File: src/rtl/uart_pkg.sv
// Shared types and helpers for the UART transmit/receive blocks.
package uart_pkg;

  typedef enum logic [2:0] {IDLE, START, DATA, PARITY, STOP} uart_tx_state_t;

  localparam int PARITY_NONE = 0;
  localparam int PARITY_EVEN = 1;
  localparam int PARITY_ODD  = 2;

  // Clocks per serial bit; integer divide, so the line rate rounds up slightly.
  function automatic int bit_ticks(input int clkFreq, input int baudRate);
    return clkFreq / baudRate;
  endfunction

endpackage

File: src/rtl/baud_tick_gen.sv
// Bit-period divider: tick marks the final clk of every TICKS-clk bit period.
// tickNext marks the clk just before it, so users can register edge-aligned pulses.
module baud_tick_gen #(
  parameter int TICKS = 10
) (
  input  logic clk,
  input  logic rst,
  input  logic clr,
  output logic tick,
  output logic tickNext
);

  localparam int CNT_W = $clog2(TICKS);

  if (TICKS < 2) begin : gBadTicks
    $error("baud_tick_gen: TICKS must be >= 2, got %0d", TICKS);
  end

  logic [CNT_W-1:0] count;

  // NOTE: sequential state uses non-blocking assignments so every flop
  // samples pre-edge values regardless of statement order.
  always_ff @(posedge clk) begin
    if (rst) begin
      count <= '0;
    end else if (clr || tick) begin
      count <= '0;
    end else begin
      count <= count + CNT_W'(1);
    end
  end

  assign tick     = (count == CNT_W'(TICKS - 1));
  assign tickNext = (count == CNT_W'(TICKS - 2));

endmodule

File: src/rtl/uart_tx_frame.sv
// Parametrised async serial transmitter: start, DATA_BITS LSB-first, optional
// parity, 1-2 stop bits, one word per ready/valid handshake, gapless back-to-back.
module uart_tx_frame
  import uart_pkg::*;
#(
  parameter int CLK_FREQ    = 100000000,
  parameter int BAUD_RATE   = 19200,
  parameter int DATA_BITS   = 8,
  parameter int PARITY_MODE = 2,
  parameter int STOP_BITS   = 1
) (
  input  logic                 clk,
  input  logic                 rst,
  input  logic                 s_valid,
  input  logic [DATA_BITS-1:0] s_data,
  output logic                 s_ready,
  output logic                 tx_out,
  output logic                 busy,
  output logic                 frame_done
);

  localparam int BIT_TICKS = bit_ticks(CLK_FREQ, BAUD_RATE);
  localparam int BIT_W     = $clog2(DATA_BITS);
  localparam int STOP_W    = (STOP_BITS > 1) ? $clog2(STOP_BITS) : 1;

  if (BIT_TICKS < 2) begin : gBadBaud
    $error("uart_tx_frame: CLK_FREQ/BAUD_RATE must be >= 2, got %0d", BIT_TICKS);
  end
  if (DATA_BITS < 5 || DATA_BITS > 9) begin : gBadDataBits
    $error("uart_tx_frame: DATA_BITS must be 5..9, got %0d", DATA_BITS);
  end
  if (PARITY_MODE != PARITY_NONE && PARITY_MODE != PARITY_EVEN &&
      PARITY_MODE != PARITY_ODD) begin : gBadParity
    $error("uart_tx_frame: PARITY_MODE must be 0, 1 or 2, got %0d", PARITY_MODE);
  end
  if (STOP_BITS < 1 || STOP_BITS > 2) begin : gBadStop
    $error("uart_tx_frame: STOP_BITS must be 1 or 2, got %0d", STOP_BITS);
  end

  uart_tx_state_t       state;
  logic [DATA_BITS-1:0] shReg;
  logic                 parBit;
  logic [BIT_W-1:0]     bitCnt;
  logic [STOP_W-1:0]    stopCnt;
  logic                 txOut;
  logic                 busyQ;
  logic                 frameDoneQ;

  logic tick;
  logic tickNext;
  logic accept;
  logic lastBit;
  logic lastStop;
  logic frameEnd;
  logic nextParity;

  assign lastBit    = (bitCnt == BIT_W'(DATA_BITS - 1));
  assign lastStop   = (stopCnt == STOP_W'(STOP_BITS - 1));
  assign frameEnd   = (state == STOP) && lastStop && tick;
  assign s_ready    = !rst && ((state == IDLE) || frameEnd);
  assign accept     = s_valid && s_ready;
  assign nextParity = (PARITY_MODE == PARITY_EVEN) ? ^s_data : ~^s_data;

  // Restarting the bit period on accept aligns the start bit to the handshake.
  baud_tick_gen #(
    .TICKS(BIT_TICKS)
  ) uBaud (
    .clk      (clk),
    .rst      (rst),
    .clr      (accept),
    .tick     (tick),
    .tickNext (tickNext)
  );

  // NOTE: the shift register is cleared on reset as well; it is a handful of
  // flops, not a RAM, so a known value costs nothing and keeps sim X-free.
  always_ff @(posedge clk) begin
    if (rst) begin
      state      <= IDLE;
      shReg      <= '0;
      parBit     <= 1'b0;
      bitCnt     <= '0;
      stopCnt    <= '0;
      txOut      <= 1'b1;
      busyQ      <= 1'b0;
      frameDoneQ <= 1'b0;
    end else begin
      // Registered pulse lands on the final clk of the last stop bit.
      frameDoneQ <= (state == STOP) && lastStop && tickNext;

      unique case (state)
        IDLE: begin
          if (accept) begin
            shReg  <= s_data;
            parBit <= nextParity;
            txOut  <= 1'b0;
            busyQ  <= 1'b1;
            state  <= START;
          end
        end

        START: begin
          if (tick) begin
            bitCnt <= '0;
            txOut  <= shReg[0];
            state  <= DATA;
          end
        end

        DATA: begin
          if (tick) begin
            if (lastBit) begin
              if (PARITY_MODE != PARITY_NONE) begin
                txOut <= parBit;
                state <= PARITY;
              end else begin
                stopCnt <= '0;
                txOut   <= 1'b1;
                state   <= STOP;
              end
            end else begin
              bitCnt <= bitCnt + BIT_W'(1);
              shReg  <= shReg >> 1;
              txOut  <= shReg[1];
            end
          end
        end

        PARITY: begin
          if (tick) begin
            stopCnt <= '0;
            txOut   <= 1'b1;
            state   <= STOP;
          end
        end

        STOP: begin
          if (tick) begin
            if (lastStop) begin
              // A word accepted here starts immediately; busy stays high.
              if (accept) begin
                shReg  <= s_data;
                parBit <= nextParity;
                txOut  <= 1'b0;
                state  <= START;
              end else begin
                busyQ <= 1'b0;
                state <= IDLE;
              end
            end else begin
              stopCnt <= stopCnt + STOP_W'(1);
            end
          end
        end

        default: begin
          txOut <= 1'b1;
          busyQ <= 1'b0;
          state <= IDLE;
        end
      endcase
    end
  end

  assign tx_out     = txOut;
  assign busy       = busyQ;
  assign frame_done = frameDoneQ;

endmodule

File: config.mk
export PLATFORM = asap7
export DESIGN_NAME = uart_tx_frame
export DESIGN_NICKNAME = d
export VERILOG_FILES = /design/src/rtl/uart_pkg.sv /design/src/rtl/baud_tick_gen.sv /design/src/rtl/uart_tx_frame.sv
export SDC_FILE = /design/constraint.sdc
export NUM_CORES = 1
export LEC_CHECK = 0
export CAP_MARGIN = 20
export CORE_MARGIN = 1.5
export CORE_UTILIZATION = 40
export CORNER = BC
export CTS_BUF_LIST = BUFx4_ASAP7_75t_R
export CTS_CLUSTER_DIAMETER = 8
export DETAILED_ROUTE_END_ITERATION = 8
export DONT_BUFFER_PORTS = 1
export PLACE_DENSITY = 0.62
export SYNTH_ARGS = -nofsm -noshare
export SYNTH_HDL_FRONTEND = slang
export SYNTH_SLANG_ARGS = --single-unit
File: constraint.sdc
# times in ps, capacitances in fF
create_clock -name clk -period 345 [get_ports clk]
set_clock_uncertainty 20 [all_clocks]
set_input_delay 69 -clock clk [delete_from_list [all_inputs] [get_ports clk]]
set_output_delay 69 -clock clk [all_outputs]
set_load 5 [all_outputs]
File: asap7_excerpts/config.mk
# Some lines of asap7/config.mk
# The design's config.mk overrides what is set with ?=.
export DONT_USE_CELLS          = *x1p*_ASAP7* *xp*_ASAP7*
export DONT_USE_CELLS          += SDF* ICG*
export MIN_ROUTING_LAYER       ?= M2
export MIN_CLK_ROUTING_LAYER   ?= M4
export MAX_ROUTING_LAYER       ?= M7
File: asap7_excerpts/tech.lef
# Some lines of asap7/lef/asap7_tech_1x_201209.lef
LAYER M2
  TYPE ROUTING ;
  DIRECTION HORIZONTAL ;
  WIDTH 0.018 ;
  PITCH 0.045 0.036 ;
END M2
LAYER M3
  TYPE ROUTING ;
  DIRECTION VERTICAL ;
  PITCH 0.036 ;
  WIDTH 0.018 ;
END M3
LAYER M4
  TYPE ROUTING ;
  DIRECTION HORIZONTAL ;
  PITCH 0.048 ;
  WIDTH 0.024 ;
END M4
LAYER M5
  TYPE ROUTING ;
  DIRECTION VERTICAL ;
  PITCH 0.048 ;
  WIDTH 0.024 ;
END M5
LAYER M6
  TYPE ROUTING ;
  DIRECTION HORIZONTAL ;
  PITCH 0.064 ;
  WIDTH 0.032 ;
END M6
LAYER M7
  TYPE ROUTING ;
  DIRECTION VERTICAL ;
  PITCH 0.064 ;
  WIDTH 0.032 ;
  TYPE ROUTING ;
  DIRECTION VERTICAL ;
END M7
# Some lines of asap7/lef/asap7sc7p5t_28_R_1x_220121a.lef
SITE asap7sc7p5t
  CLASS CORE ;
  SIZE 0.054 BY 0.270 ;
END asap7sc7p5t
File: asap7_excerpts/setRC.tcl
# Some lines of asap7/setRC.tcl
# kohm/um and fF/um, for estimates until the routed wires are extracted.
set_layer_rc -layer M2 -resistance 4.62311E-02 -capacitance 1.84542E-01
set_layer_rc -layer M3 -resistance 3.63251E-02 -capacitance 1.53955E-01
set_layer_rc -layer M4 -resistance 2.03083E-02 -capacitance 1.89434E-01
set_layer_rc -layer M5 -resistance 1.93005E-02 -capacitance 1.71593E-01
set_layer_rc -layer M6 -resistance 1.18619E-02 -capacitance 1.76146E-01
set_layer_rc -layer M7 -resistance 1.25311E-02 -capacitance 1.47030E-01
set_wire_rc -signal -resistance 3.23151E-02 -capacitance 1.73323E-01
set_wire_rc -clock -resistance 5.13971E-02 -capacitance 1.44549E-01
File: asap7_excerpts/cells.lib
/* Excerpt of the cell library that the flow read, with its values unchanged. Cells: for some kinds
   of gate, the type with the most total area after synthesis (run 1). It also covers part of the
   worst setup path after synthesis (run 1). Some of that path's arcs have their delay table, with
   only the index points near the path's slews and loads. Units and nominal conditions, the same in
   each file, are given once. Everything else is left out. */
/* asap7/lib/NLDM/asap7sc7p5t_AO_RVT_FF_nldm_211120.lib.gz */
library (asap7sc7p5t_AO_RVT_FF_nldm_211120) {
  delay_model : table_lookup;
  capacitive_load_unit (1,ff);
  leakage_power_unit : "1pW";
  time_unit : "1ps";
  voltage_unit : "1V";
  nom_temperature : 0;
  nom_voltage : 0.77;
  operating_conditions (PVT_0P77V_0C) {
    process : 1;
    temperature : 0;
    voltage : 0.77;
  }
  lu_table_template (delay_template_7x7_x1) {
    variable_1 : input_net_transition;
    variable_2 : total_output_net_capacitance;
  }
  cell (AO31x2_ASAP7_75t_R) {
    area : 0.23328;
    pin (Y) {
      direction : output;
      function : "(A1 * A2 * A3) + (B)";
      max_capacitance : 92.16;
      timing () {
        related_pin : "A3";
        timing_sense : positive_unate;
        timing_type : combinational;
        cell_rise (delay_template_7x7_x1) {
          index_1 ("5, 10, 20, 40");
          index_2 ("1.44, 2.88, 5.76");
          values ( \
            "15.8934, 18.4485, 22.8346", \
            "16.613, 19.1624, 23.5453", \
            "17.8137, 20.3745, 24.7741", \
            "19.6127, 22.2168, 26.6674" \
          );
        }
      }
    }
    pin (A1) {
      direction : input;
      capacitance : 1.23661;
    }
    pin (A2) {
      direction : input;
      capacitance : 1.15767;
    }
    pin (A3) {
      direction : input;
      capacitance : 1.1476;
    }
    pin (B) {
      direction : input;
      capacitance : 0.995971;
    }
  }
  cell (AOI221x1_ASAP7_75t_R) {
    area : 0.20412;
    leakage_power () {
      value : 61.2019;
    }
    pin (Y) {
      direction : output;
      function : "(!A1 * !B1 * !C) + (!A1 * !B2 * !C) + (!A2 * !B1 * !C) + (!A2 * !B2 * !C)";
      max_capacitance : 46.08;
    }
    pin (A1) {
      direction : input;
      capacitance : 0.975663;
    }
    pin (A2) {
      direction : input;
      capacitance : 0.929709;
    }
    pin (B1) {
      direction : input;
      capacitance : 0.978058;
    }
    pin (B2) {
      direction : input;
      capacitance : 0.937198;
    }
    pin (C) {
      direction : input;
      capacitance : 0.953341;
    }
  }
}
/* asap7/lib/NLDM/asap7sc7p5t_INVBUF_RVT_FF_nldm_220122.lib.gz */
library (asap7sc7p5t_INVBUF_RVT_FF_nldm_211120) {
  lu_table_template (delay_template_7x7_x1) {
    variable_1 : input_net_transition;
    variable_2 : total_output_net_capacitance;
  }
  cell (BUFx2_ASAP7_75t_R) {
    area : 0.0729;
    pin (Y) {
      direction : output;
      function : "A";
      max_capacitance : 92.16;
      timing () {
        related_pin : "A";
        timing_sense : positive_unate;
        timing_type : combinational;
        cell_rise (delay_template_7x7_x1) {
          index_1 ("5, 10, 20");
          index_2 ("2.88, 5.76");
          values ( \
            "15.1458, 19.2469", \
            "16.6819, 20.7855", \
            "19.4002, 23.4934" \
          );
        }
      }
    }
    pin (A) {
      direction : input;
      capacitance : 0.577042;
    }
  }
}
/* asap7/lib/NLDM/asap7sc7p5t_OA_RVT_FF_nldm_211120.lib.gz */
library (asap7sc7p5t_OA_RVT_FF_nldm_211120) {
  cell (OA211x2_ASAP7_75t_R) {
    area : 0.11664;
    leakage_power () {
      value : 109.87;
    }
    pin (Y) {
      direction : output;
      function : "(A1 * B * C) + (A2 * B * C)";
      max_capacitance : 92.16;
    }
    pin (A1) {
      direction : input;
      capacitance : 0.541166;
    }
    pin (A2) {
      direction : input;
      capacitance : 0.570419;
    }
    pin (B) {
      direction : input;
      capacitance : 0.437017;
    }
    pin (C) {
      direction : input;
      capacitance : 0.447261;
    }
  }
}
/* asap7/lib/NLDM/asap7sc7p5t_SIMPLE_RVT_FF_nldm_211120.lib.gz */
library (asap7sc7p5t_SIMPLE_RVT_FF_nldm_250407) {
  lu_table_template (delay_template_7x7) {
    variable_1 : input_net_transition;
    variable_2 : total_output_net_capacitance;
  }
  cell (AND3x1_ASAP7_75t_R) {
    area : 0.08748;
    pin (Y) {
      direction : output;
      function : "(A * B * C)";
      max_capacitance : 46.08;
      timing () {
        related_pin : "C";
        timing_sense : positive_unate;
        timing_type : combinational;
        cell_rise (delay_template_7x7) {
          index_1 ("10, 20, 40");
          index_2 ("2.88, 5.76");
          values ( \
            "24.8589, 32.8505", \
            "26.0782, 34.0846", \
            "27.9541, 36.0842" \
          );
        }
      }
    }
    pin (A) {
      direction : input;
      capacitance : 0.653322;
    }
    pin (B) {
      direction : input;
      capacitance : 0.612447;
    }
    pin (C) {
      direction : input;
      capacitance : 0.645417;
    }
  }
  cell (AND4x1_ASAP7_75t_R) {
    area : 0.10206;
    pin (Y) {
      direction : output;
      function : "(A * B * C * D)";
      max_capacitance : 46.08;
      timing () {
        related_pin : "D";
        timing_sense : positive_unate;
        timing_type : combinational;
        cell_rise (delay_template_7x7) {
          index_1 ("20, 40");
          index_2 ("0.72, 1.44, 2.88");
          values ( \
            "23.1777, 26.0617, 30.894", \
            "24.6138, 27.5692, 32.4811" \
          );
        }
      }
    }
    pin (A) {
      direction : input;
      capacitance : 0.65759;
    }
    pin (B) {
      direction : input;
      capacitance : 0.613859;
    }
    pin (C) {
      direction : input;
      capacitance : 0.612111;
    }
    pin (D) {
      direction : input;
      capacitance : 0.630056;
    }
  }
  cell (NAND2x1_ASAP7_75t_R) {
    area : 0.08748;
    cell_leakage_power : 73.0228;
    leakage_power () {
      value : 73.0228;
    }
    pin (Y) {
      direction : output;
      function : "(!A) + (!B)";
      max_capacitance : 46.08;
    }
    pin (A) {
      direction : input;
      capacitance : 1.07898;
    }
    pin (B) {
      direction : input;
      capacitance : 1.08055;
    }
  }
  cell (NOR3x1_ASAP7_75t_R) {
    area : 0.16038;
    pin (Y) {
      direction : output;
      function : "(!A * !B * !C)";
      max_capacitance : 46.08;
      timing () {
        related_pin : "B";
        timing_sense : negative_unate;
        timing_type : combinational;
        cell_rise (delay_template_7x7) {
          index_1 ("5, 10");
          index_2 ("2.88, 5.76");
          values ( \
            "13.9165, 21.4225", \
            "15.2188, 22.7375" \
          );
        }
      }
    }
    pin (A) {
      direction : input;
      capacitance : 1.43523;
    }
    pin (B) {
      direction : input;
      capacitance : 1.39649;
    }
    pin (C) {
      direction : input;
      capacitance : 1.3572;
    }
  }
  cell (XNOR2x2_ASAP7_75t_R) {
    area : 0.16038;
    cell_leakage_power : 154.365;
    leakage_power () {
      value : 154.365;
    }
    pin (Y) {
      direction : output;
      function : "(A * B) + (!A * !B)";
      max_capacitance : 92.16;
    }
    pin (A) {
      direction : input;
      capacitance : 1.08224;
    }
    pin (B) {
      direction : input;
      capacitance : 1.01434;
    }
  }
}
/* asap7/lib/NLDM/asap7sc7p5t_SEQ_RVT_FF_nldm_220123.lib */
library (asap7sc7p5t_SEQ_RVT_FF_nldm_220123) {
  lu_table_template (delay_template_7x7) {
    variable_1 : input_net_transition;
    variable_2 : total_output_net_capacitance;
  }
  cell (DFFHQNx1_ASAP7_75t_R) {
    area : 0.2916;
    leakage_power () {
      value : 150.698;
    }
    pin (QN) {
      direction : output;
      function : "IQN";
      max_capacitance : 46.08;
      timing () {
        related_pin : "CLK";
        timing_sense : non_unate;
        timing_type : rising_edge;
        cell_fall (delay_template_7x7) {
          index_1 ("5, 10, 20");
          index_2 ("0.72, 1.44, 2.88");
          values ( \
            "32.221, 35.789, 41.5655", \
            "33.746, 37.3171, 43.095", \
            "36.461, 40.0331, 45.8049" \
          );
        }
      }
    }
    pin (CLK) {
      direction : input;
      capacitance : 0.52201;
    }
    pin (D) {
      direction : input;
      capacitance : 0.62135;
    }
    ff (IQN,IQNN) {
      clocked_on : "CLK";
      next_state : "!D";
    }
  }
}
# The excerpt's cells in the synthesized netlist (run 1)
synth_cell_usage:
  columns: ["cell_type", "n", "total_area_um2"]
  rows:
  - ["DFFHQNx1", 31, 9.040]
  - ["NAND2x1", 17, 1.487]
  - ["XNOR2x2", 9, 1.443]
  - ["AOI221x1", 7, 1.429]
  - ["OA211x2", 12, 1.400]
  - ["AND3x1", 14, 1.225]
  - ["BUFx2", 11, 0.802]
  - ["AO31x2", 2, 0.467]
  - ["AND4x1", 4, 0.408]
  - ["NOR3x1", 2, 0.321]
  - ["types not in the excerpt (24)", 88, 8.515]
  - ["total", 197, 26.536]

# Cell delays on the worst setup path before layout (run 1)
# No wires, ideal clock.
synth_path_start:
  path_kind: "reg2out"
  launch_clock_arrival_ps: 0.0
synth_path_arcs:
  columns: ["cell_type", "arc", "edge_in_out", "input_transition_ps", "fanout", "load_fF", "cell_delay_ps", "out_arrival_ps"]
  rows:
  - ["DFFHQNx1", "CLK to QN", "rise to fall", 0.0, 1, 1.33, 33.7, 33.7]
  - ["BUFx6f", "A to Y", "fall to fall", 16.7, 6, 5.30, 16.8, 50.5]
  - ["NOR3x1", "B to Y", "fall to rise", 8.2, 5, 3.41, 16.1, 66.6]
  - ["AND4x1", "D to Y", "rise to rise", 27.6, 1, 1.15, 25.5, 92.1]
  - ["AO31x2", "A3 to Y", "rise to rise", 13.6, 2, 1.02, 16.3, 108.4]
  - ["BUFx2", "A to Y", "rise to rise", 8.9, 10, 5.00, 19.4, 127.7]
  - ["AND3x1", "C to Y", "rise to rise", 17.8, 1, 5.00, 31.7, 159.4]
synth_capture:
  arrival_ps: 159.4
  required_time_ps: 256.0
  setup_slack_ps: 96.6

==> results.yml, run 1 <==
status:
  status: "finished clean"
finish:
  layout-drive-gt1-share_pct: 28.1
  n_antenna_cell: 0
  fin_util_pct: 44.0
  seqCellArea_um2: 9.04
  fin_area_um2: 27.9
  stdcell_count: 250
  multi_input_area_um2: 15.6
  fill_cells: 317
  area_growth_pct: 5.27
  final_nets: 202
route:
  vias_per_cell: 6.94
  wl_m4_um: 38
  highest_layer: "M5"
  wl_m2_um: 174
  ant_nets: 0
  drc: 0
  wirelength_um: 479
  vias: 1734
  avgRoutedWirePerCell_um: 1.92
  firstDrtPassIters: 4
  wl_m3_um: 243
  first_iter_violations: 59
global_route:
  grt_first_pass_wirelength_um: 799
  globalRouteOverflowTotal: 0
  grt_max_degree: 17
  grt_pass1_vias: 1642
  grt.total_usage_pct: 5.09
power:
  pwr_density_cell_mw_per_mm2: 16600
  static-leakage-power_nw: 16.0
  power.share.clock_pct: 20.6
  peakVddDrop_v: 0.00317
  intPower_uw: 303
  power_uw: 464
  p_sw_uw: 161
  p_comb_share_pct: 38.5
  pwr-share-seq_pct: 40.9
  power_switching_share_pct: 34.7
setup_path:
  cp-startpoint: "uBaud.count[0]"
  path_cells: "NOR3x1 > AND4x1 > AO31x2 > AND3x1"
  rr_endpoint: "shReg[6]"
  reg2reg_setup_slack_ps: 99
  r2r_start: "state[2]"
  cp.required_ps: 256
  endpoint_kind: "output port"
  crit_slowest_cell: "DFFHQNx1"
  critPathMaxFanout: 11
  reg2regPathDepth: 6
  critPathArrivalTime_ps: 210
  crit_type: "flop to output port"
  start_kind: "flop"
  max_stage_delay_ps: 55
synth:
  netlist_area_um2: 26.5
  synth.distinct_cells: 34
  synth-seq-cells: 31
  synth_area_per_cell_um2: 0.135
  async_flop_share_pct: 0
  synth_top_area_cell: "DFFHQNx1"
  syn-num-nets: 208
  synth-main-ff-cell: "DFFHQNx1"
  netlist_instances: 197
  ys_top_cells_by_count: "DFFHQNx1, INVx1, NAND2x1"
  synth.most_common_cell: "DFFHQNx1"
  yosys_warnings: 1
  ys_seq_area_share_pct: 34.1
  synth_top_area_share_pct: 34.1
  synthTopCellsByArea: "DFFHQNx1, NAND2x1, XNOR2x2"
clocking:
  cts.repair.resized: 0
  cts_setup_buffers: 0
  cts_tree: "done"
  clockBufferDepth: 2
  cts_hold_buffers: 0
  insertion_delay_ps: 41
  numCtsBuffers: 5
  cts.clk_slew.worst_paths_ps: 15
  clock_sinks: 31
  htreeDepth: 2
  clock-root-buffer: "BUFx4"
worst_hold_path:
  worstHoldStart: "rst"
  hold_path_class: "input pin to flop"
  min_to: "state[2]"
  whs_path_depth: 1
timing:
  min_period_over_period_pct: 86.6
  rsz0062_at_grt: "no"
  slew_headroom_pct: 67.1
  hold_violations: 0
  slew_viol_final: 0
  min_period_ps: 299
  tightest_slew_ps: 105
  final.setup.tns_ps: 0
  clock.fmax_ghz: 3.35
  setup_viol: 0
floorplan:
  rows: 29
  die_w_um: 11.1
  core_um2: 63.4
  fp.dieArea_um2: 124
  start_util_pct: 41.8
  ioPinCount: 15
  die_y_um: 11.1
job:
  cap_violations: 0
placed_design:
  gp_congestion: 0.536
  dp_cells: 242
  place_hpwl_um: 361
  post_dp_cell_area_um2: 27.2
  io_buffers: 0
-- layer usage --
metal,vias to the layer above,track usage [%]
M6,0,0
M5,0,2.01
M4,24,2.37
M1,690,-
M3,66,10.1
M2,954,10.3
M7,-,0
-- cell type report --
| cell class | instances | area share (%) |
|---|---|---|
| clock buffer | 7 | 2.56 |
| clock inverter | 1 | 0.209 |
| inverter | 18 | 2.82 |
| multi-input combinational | 134 | 55.7 |
| sequential | 31 | 32.4 |
| tap | 58 | 6.05 |
| timing repair buffer | 1 | 0.313 |
-- per-stage QoR --
step / worst slack, ps / hold slack (ps)
2_1_floorplan: 96.6 / 19.8
3_3_place_gp: 93.0 / 20.9
3_5_place_dp: 87.1 / 20.6
4_1_cts: 46.7 / 1.81
5_1_grt: 41.7 / 0.260
6_report: 46.3 / 2.11
-- how the worst max path moves through the flow --
| stage | endpoint | slack (ps) | depth (start not counted) |
|---|---|---|---|
| after global routing | s_ready | 42 | 4 |
| after floorplan | s_ready | 97 | 6 |
| final | s_ready | 46 | 4 |
| after detailed placement | uBaud.count[3] | 87 | 4 |
| after CTS | s_ready | 47 | 4 |
| after global placement | uBaud.count[8] | 93 | 4 |
-- cells by family (layout without fill, tap and decap cells) --
kind of cell	after synthesis	count (layout)	synth area share [%]
DFF	31	31	34.1
AOI/OAI and AO/OA	43	43	22.4
and+or+nand+nor	78	78	28.4
xor gates and xnor gates	13	13	7.91
buffers and inverters	32	27	7.31
-- sequential cells by signal (all words and copies together), names as in the netlist --
| signal | count |
|---|---|
| frame_done | 1 |
| tx_out | 1 |
| uBaud.count | 13 |
| busy | 1 |
| bitCnt | 3 |
| state | 3 |
| parBit | 1 |
| shReg | 8 |
-- power groups by stage --
| stage | Clock, mW | Sequential, mW | Combinational [mW] |
|---|---|---|---|
| floorplan | 0 | 0.182 | 0.188 |
| global placement | 0 | 0.194 | 0.177 |
| detailed placement | 0 | 0.194 | 0.179 |
| CTS | 0.0965 | 0.190 | 0.179 |
| global route | 0.101 | 0.191 | 0.187 |
| finish | 0.0957 | 0.190 | 0.178 |
-- critical path, delay by kind of cell (launching register included) --
family             cells  cell delay, ps
and+or+nand+nor        3              85
DFF                    1              55
AOI/OAI and AO/OA      1              26
-- cell usage in the layout, fill, tap and decap left out, types with 2 or more instances in the layout --
master | Yosys | layout
OR3x1 | 10 | 10
AND3x1 | 14 | 14
DFFHQNx1 | 31 | 31
OA211x2 | 12 | 12
NOR3x1 | 2 | 2
OAI21x1 | 5 | 5
NOR2x1 | 2 | 2
INVx1 | 18 | 18
XNOR2x2 | 9 | 9
OA21x2 | 2 | 2
AO31x2 | 2 | 2
AND2x2 | 9 | 9
OA31x2 | 2 | 2
OR4x1 | 6 | 6
AOI21x1 | 4 | 4
AOI221x1 | 7 | 7
NAND2x1 | 17 | 17
XOR2x2 | 3 | 3
OR5x1 | 5 | 5
AND4x1 | 4 | 4
NAND3x1 | 2 | 2
OR2x2 | 4 | 4
AO21x1 | 6 | 6
BUFx4 | 0 | 7
Power figures use the tool's default switching activity.
==> run 2: changes to the inputs <==
--- a/config.mk
+++ b/config.mk
@@ -7,13 +7,13 @@
 export LEC_CHECK = 0
 export CAP_MARGIN = 20
 export CORE_MARGIN = 1.5
-export CORE_UTILIZATION = 40
+export CORE_UTILIZATION = 45
 export CORNER = BC
 export CTS_BUF_LIST = BUFx4_ASAP7_75t_R
 export CTS_CLUSTER_DIAMETER = 8
 export DETAILED_ROUTE_END_ITERATION = 8
 export DONT_BUFFER_PORTS = 1
-export PLACE_DENSITY = 0.62
+export PLACE_DENSITY = 0.67
 export SYNTH_ARGS = -nofsm -noshare
 export SYNTH_HDL_FRONTEND = slang
 export SYNTH_SLANG_ARGS = --single-unit
==> run 2 against run 1 <==
Count of clock-buffer cells in the layout fell by 1. Utilization grew 5.8 points. Wire length is 4.8% lower. First-iteration DRC count is 22% lower. Combinational power about the same. Critical path type unchanged. Critical endpoint unchanged. Largest cell class unchanged. Largest power group unchanged.
==> results.yml, run 2 (synthesis gave the netlist of run 1 again) <==
power:
  power.share.clock_pct: 18.6
  p_comb_share_pct: 39.4
  power_switching_share_pct: 34.7
  peakVddDrop_v: 0.00257
  pwr_density_cell_mw_per_mm2: 16400
  intPower_uw: 296
  static-leakage-power_nw: 15.9
  p_sw_uw: 157
  pwr-share-seq_pct: 42.0
timing:
  tightest_slew_ps: 109
  clock.fmax_ghz: 3.35
  slew_viol_final: 0
  hold_violations: 0
  slew_headroom_pct: 65.8
  min_period_over_period_pct: 86.6
  setup_viol: 0
  final.setup.tns_ps: 0
  min_period_ps: 299
  rsz0062_at_grt: "no"
setup_path:
  endpoint_kind: "output port"
  reg2regPathDepth: 6
  crit_type: "flop to output port"
  cp.required_ps: 256
  reg2reg_setup_slack_ps: 98
  cp-startpoint: "uBaud.count[0]"
  critPathArrivalTime_ps: 210
  start_kind: "flop"
  r2r_start: "state[2]"
  critPathMaxFanout: 11
  rr_endpoint: "shReg[6]"
finish:
  fill_cells: 268
  largest-register: "uBaud.count"
  final_cell_mix: "DFFHQNx1, INVx1, NAND2x1"
  n_antenna_cell: 0
  area_growth_pct: 4.23
  largest_reg_flops: 13
  reg_top3: "uBaud.count (13), shReg (8)"
  final_common_cell: "DFFHQNx1"
  fin_util_pct: 49.8
  final_nets: 202
  layout-drive-gt1-share_pct: 27.4
route:
  drc: 0
  firstDrtPassIters: 3
  first_iter_violations: 46
  ant_nets: 0
  vias: 1743
  wirelength_um: 456
  avgRoutedWirePerCell_um: 1.87
  vias_per_cell: 7.14
job:
  cap_violations: 0
clocking:
  clock_sinks: 31
  htreeDepth: 2
  cts.clk_slew.worst_paths_ps: 14
  cts_hold_buffers: 0
  insertion_delay_ps: 40
  cts_setup_buffers: 0
  clock-root-buffer: "BUFx4"
  numCtsBuffers: 5
  cts.repair.resized: 0
  cts_tree: "done"
  clockBufferDepth: 2
floorplan:
  ioPinCount: 15
  rows: 27
  die_w_um: 10.7
  fp.dieArea_um2: 114
  core_um2: 55.5
  start_util_pct: 47.8
  die_y_um: 10.7
worst_hold_path:
  min_to: "parBit"
  whs_path_depth: 1
  hold_path_class: "input pin to flop"
  worstHoldStart: "rst"
global_route:
  grt.total_usage_pct: 5.05
  grt_first_pass_wirelength_um: 736
  globalRouteOverflowTotal: 0
  grt_max_degree: 17
  grt_pass1_vias: 1640
placed_design:
  io_buffers: 0
  place_hpwl_um: 349
  gp_congestion: 0.528
status:
  status: "finished clean"
run 2: through the flow:
stage	hold slack, ps	cells	cell area [µm²]	setup WS, ps	total power, mW
CTS	2.56	244	27.7	46.4	0.454
finish	4.86	244	27.7	46.1	0.453
floorplan	19.8	197	26.5	96.6	0.370
global placement	21.0	238	27.0	91.8	0.370
global route	2.74	244	27.7	41.2	0.467
detailed placement	21.6	238	27.0	89.3	0.372
run 2: how the worst max path moves through the flow:
stage / slack (ps) / endpoint / cells after the start
after floorplan: 97 / s_ready / 6
after CTS: 46 / s_ready / 4
after global routing: 41 / s_ready / 4
final: 46 / s_ready / 4
after global placement: 92 / uBaud.count[3] / 4
after detailed placement: 89 / uBaud.count[1] / 4
run 2: critical path, stage by stage, from the launching register on:
cell      delay [ps]
DFFHQNx1          55
NOR3x1            25
AND4x1            27
AO31x2            26
AND3x1            33
run 2: area by class of cell:
type                       count  area [µm²]  area share [%]
multi-input combinational    134        15.6            56.2
timing repair buffer           1      0.0875           0.316
clock buffer                   6       0.612            2.21
inverter                      18       0.787            2.85
sequential                    31        9.04            32.7
tap                           54        1.57            5.69
run 2: power by group through the flow:
stage | logic (mW) | clock network, mW | registers, mW
after floorplan | 0.188 | 0 | 0.182
after global routing | 0.186 | 0.0897 | 0.191
after detailed placement | 0.178 | 0 | 0.195
after global placement | 0.176 | 0 | 0.194
after CTS | 0.178 | 0.0857 | 0.190
final | 0.178 | 0.0843 | 0.190
run 2: layer usage:
metal  vias up  global-route usage, %  wire (µm)
M7           -                      0          0
M6           0                      0          0
M5           0                   1.82         23
M4          21                   1.58         31
M3          91                   10.2        224
M2         944                   10.8        176
M1         687                      -          -
==> run 3: changes to the inputs <==
--- a/config.mk
+++ b/config.mk
@@ -7,13 +7,14 @@
 export LEC_CHECK = 0
 export CAP_MARGIN = 20
 export CORE_MARGIN = 1.5
-export CORE_UTILIZATION = 45
+export CORE_UTILIZATION = 36
 export CORNER = BC
 export CTS_BUF_LIST = BUFx4_ASAP7_75t_R
 export CTS_CLUSTER_DIAMETER = 8
 export DETAILED_ROUTE_END_ITERATION = 8
 export DONT_BUFFER_PORTS = 1
-export PLACE_DENSITY = 0.67
+export PLACE_DENSITY = 0.58
+export RECOVER_POWER = 25
 export SYNTH_ARGS = -nofsm -noshare
 export SYNTH_HDL_FRONTEND = slang
 export SYNTH_SLANG_ARGS = --single-unit
==> constraint.sdc (replaced) <==
# times in ps, capacitances in fF
create_clock -name clk -period 335 [get_ports clk]
set_clock_uncertainty 20 [all_clocks]
set_input_delay 67 -clock clk [delete_from_list [all_inputs] [get_ports clk]]
set_output_delay 67 -clock clk [all_outputs]
set_load 5 [all_outputs]
==> run 3 against run 2 <==
Die area is 18% higher. First-iteration DRC count is 11% lower. Combinational power is 3% higher. Non-clock buffer count is 2 higher. Sequential power is 3% higher. Global-route usage is 0.88 points lower. Register-to-register slack worse by 8 ps. Clock power is 10% higher. Flip-flop and latch count stayed put. Via count is 0.40% higher. Sequential share of layout area is 0.58 points lower. Critical path type unchanged. Largest cell class unchanged.
==> results.yml, run 3 (synthesis gave the netlist of run 1 again) <==
status:
  status: "finished clean"
finish:
  largest_reg_flops: 13
  area_growth_pct: 6.10
  final_nets: 204
  reg_top3: "uBaud.count (13), shReg (8)"
  fill_cells: 367
  final_cell_mix: "DFFHQNx1, INVx1, NAND2x1"
  multi_input_area_um2: 15.6
  n_antenna_cell: 0
  layout-drive-gt1-share_pct: 28.9
  largest-register: "uBaud.count"
  final_common_cell: "DFFHQNx1"
  seqCellArea_um2: 9.04
global_route:
  globalRouteOverflowTotal: 0
  grt_max_degree: 17
  grt_first_pass_wirelength_um: 742
  grt.total_usage_pct: 4.17
  grt_pass1_vias: 1606
timing:
  rsz0062_at_grt: "no"
  hold_violations: 0
  hold-worst-slack_ps: 1.97
  slew_viol_final: 0
  clock.fmax_ghz: 3.38
  slew_headroom_pct: 64.5
  min_period_ps: 296
  min_period_over_period_pct: 88.4
  final.setup.tns_ps: 0
  setup_viol: 0
  tightest_slew_ps: 114
setup_path:
  critPathBufInv: 0
  crit_type: "flop to output port"
  start_kind: "flop"
  critPathArrivalTime_ps: 209
  path_cells: "NOR3x1 > AND4x1 > AO31x2 > AND3x1"
  crit_slowest_cell: "DFFHQNx1"
  path_delay_family: "simple AND/OR/NAND/NOR gates"
  endpoint_kind: "output port"
  max_stage_delay_ps: 56
  cp.required_ps: 248
  critPathMaxFanout: 11
power:
  intPower_uw: 306
  p_sw_uw: 165
  power_switching_share_pct: 35.1
  peakVddDrop_v: 0.00325
  power.share.clock_pct: 19.7
  p_comb_share_pct: 38.8
  pwr_density_cell_mw_per_mm2: 16800
  pwr-share-seq_pct: 41.5
  static-leakage-power_nw: 16.1
placed_design:
  gp_congestion: 0.529
  io_buffers: 0
  place_hpwl_um: 328
clocking:
  cts.repair.resized: 0
  cts_hold_buffers: 1
  cts.clk_slew.worst_paths_ps: 15
  cts_setup_buffers: 0
  numCtsBuffers: 5
  clock_sinks: 31
  clock-root-buffer: "BUFx4"
  clockBufferDepth: 2
  insertion_delay_ps: 41
  htreeDepth: 2
  cts_tree: "done"
route:
  firstDrtPassIters: 3
  avgRoutedWirePerCell_um: 1.75
  drc: 0
  vias_per_cell: 6.84
  vias: 1750
  ant_nets: 0
  first_iter_violations: 41
  wirelength_um: 449
floorplan:
  fp.dieArea_um2: 134
  die_w_um: 11.6
  start_util_pct: 37.2
  rows: 31
  core_um2: 71.4
  ioPinCount: 15
  die_y_um: 11.6
job:
  cap_violations: 0
worst_hold_path:
  hold_path_class: "input pin to flop"
[run 3: cell count changes in the layout (fill, tap and decap cells not counted), sizes merged]
cell	delta
BUF	+2
INV	+2
[run 3: path summary, 6_finish.rpt]
| kind | start | end | slack [ps] | depth (start not counted) |
|---|---|---|---|---|
| worst max register to register | state[2] | shReg[5] | 90 | 6 |
| worst max-delay path | uBaud.count[0] | s_ready | 39 | 4 |
| worst min-delay path | rst | shReg[4] | 2 | 1 |
| worst min register to register | shReg[6] | shReg[6] | 21 | 1 |
[run 3: power by group through the flow]
stage               clock network (mW)  registers [mW]  logic, mW
floorplan                            0           0.187      0.194
global placement                     0           0.201      0.183
detailed placement                   0           0.201      0.183
CTS                             0.0940           0.196      0.184
global route                    0.0994           0.197      0.192
finish                          0.0931           0.196      0.183
[run 3: layout make-up]
cell class                      count  share of cell area (%)
Clock buffer                        6                    2.18
Multi-Input combinational cell    134                    55.3
Inverter                           18                    2.80
Clock inverter                      2                   0.414
Sequential cell                    31                    32.1
Tap cell                           62                    6.42
Timing Repair Buffer                3                   0.829
[run 3: per-layer routing]
layer / track usage (%) / up-vias / routed length (µm)
M6: 0 / 0 / 0
M2: 10.2 / 973 / 202
M3: 7.40 / 65 / 204
M1: - / 693 / -
M4: 1.42 / 19 / 21
M5: 1.37 / 0 / 20
M7: 0 / - / 0
[run 3: stage by stage]
stage	util [%]	std cells	instance area [µm²]	worst slack, ps	total power, mW
after floorplan	-	197	26.5	88.6	0.381
after CTS	39.3	255	28.1	37.9	0.474
final	39.4	256	28.2	38.7	0.472
after detailed placement	38.2	246	27.3	77.1	0.384
after global routing	39.4	256	28.2	32.8	0.489
after global placement	38.2	246	27.3	76.5	0.384
[run 3: worst reg2reg max path: cells and delay by family (launching register included)]
kind            cells  stage delay [ps]
buf+inv             2               47
flops               1               64
compound gates      2               40
simple gates        2               61
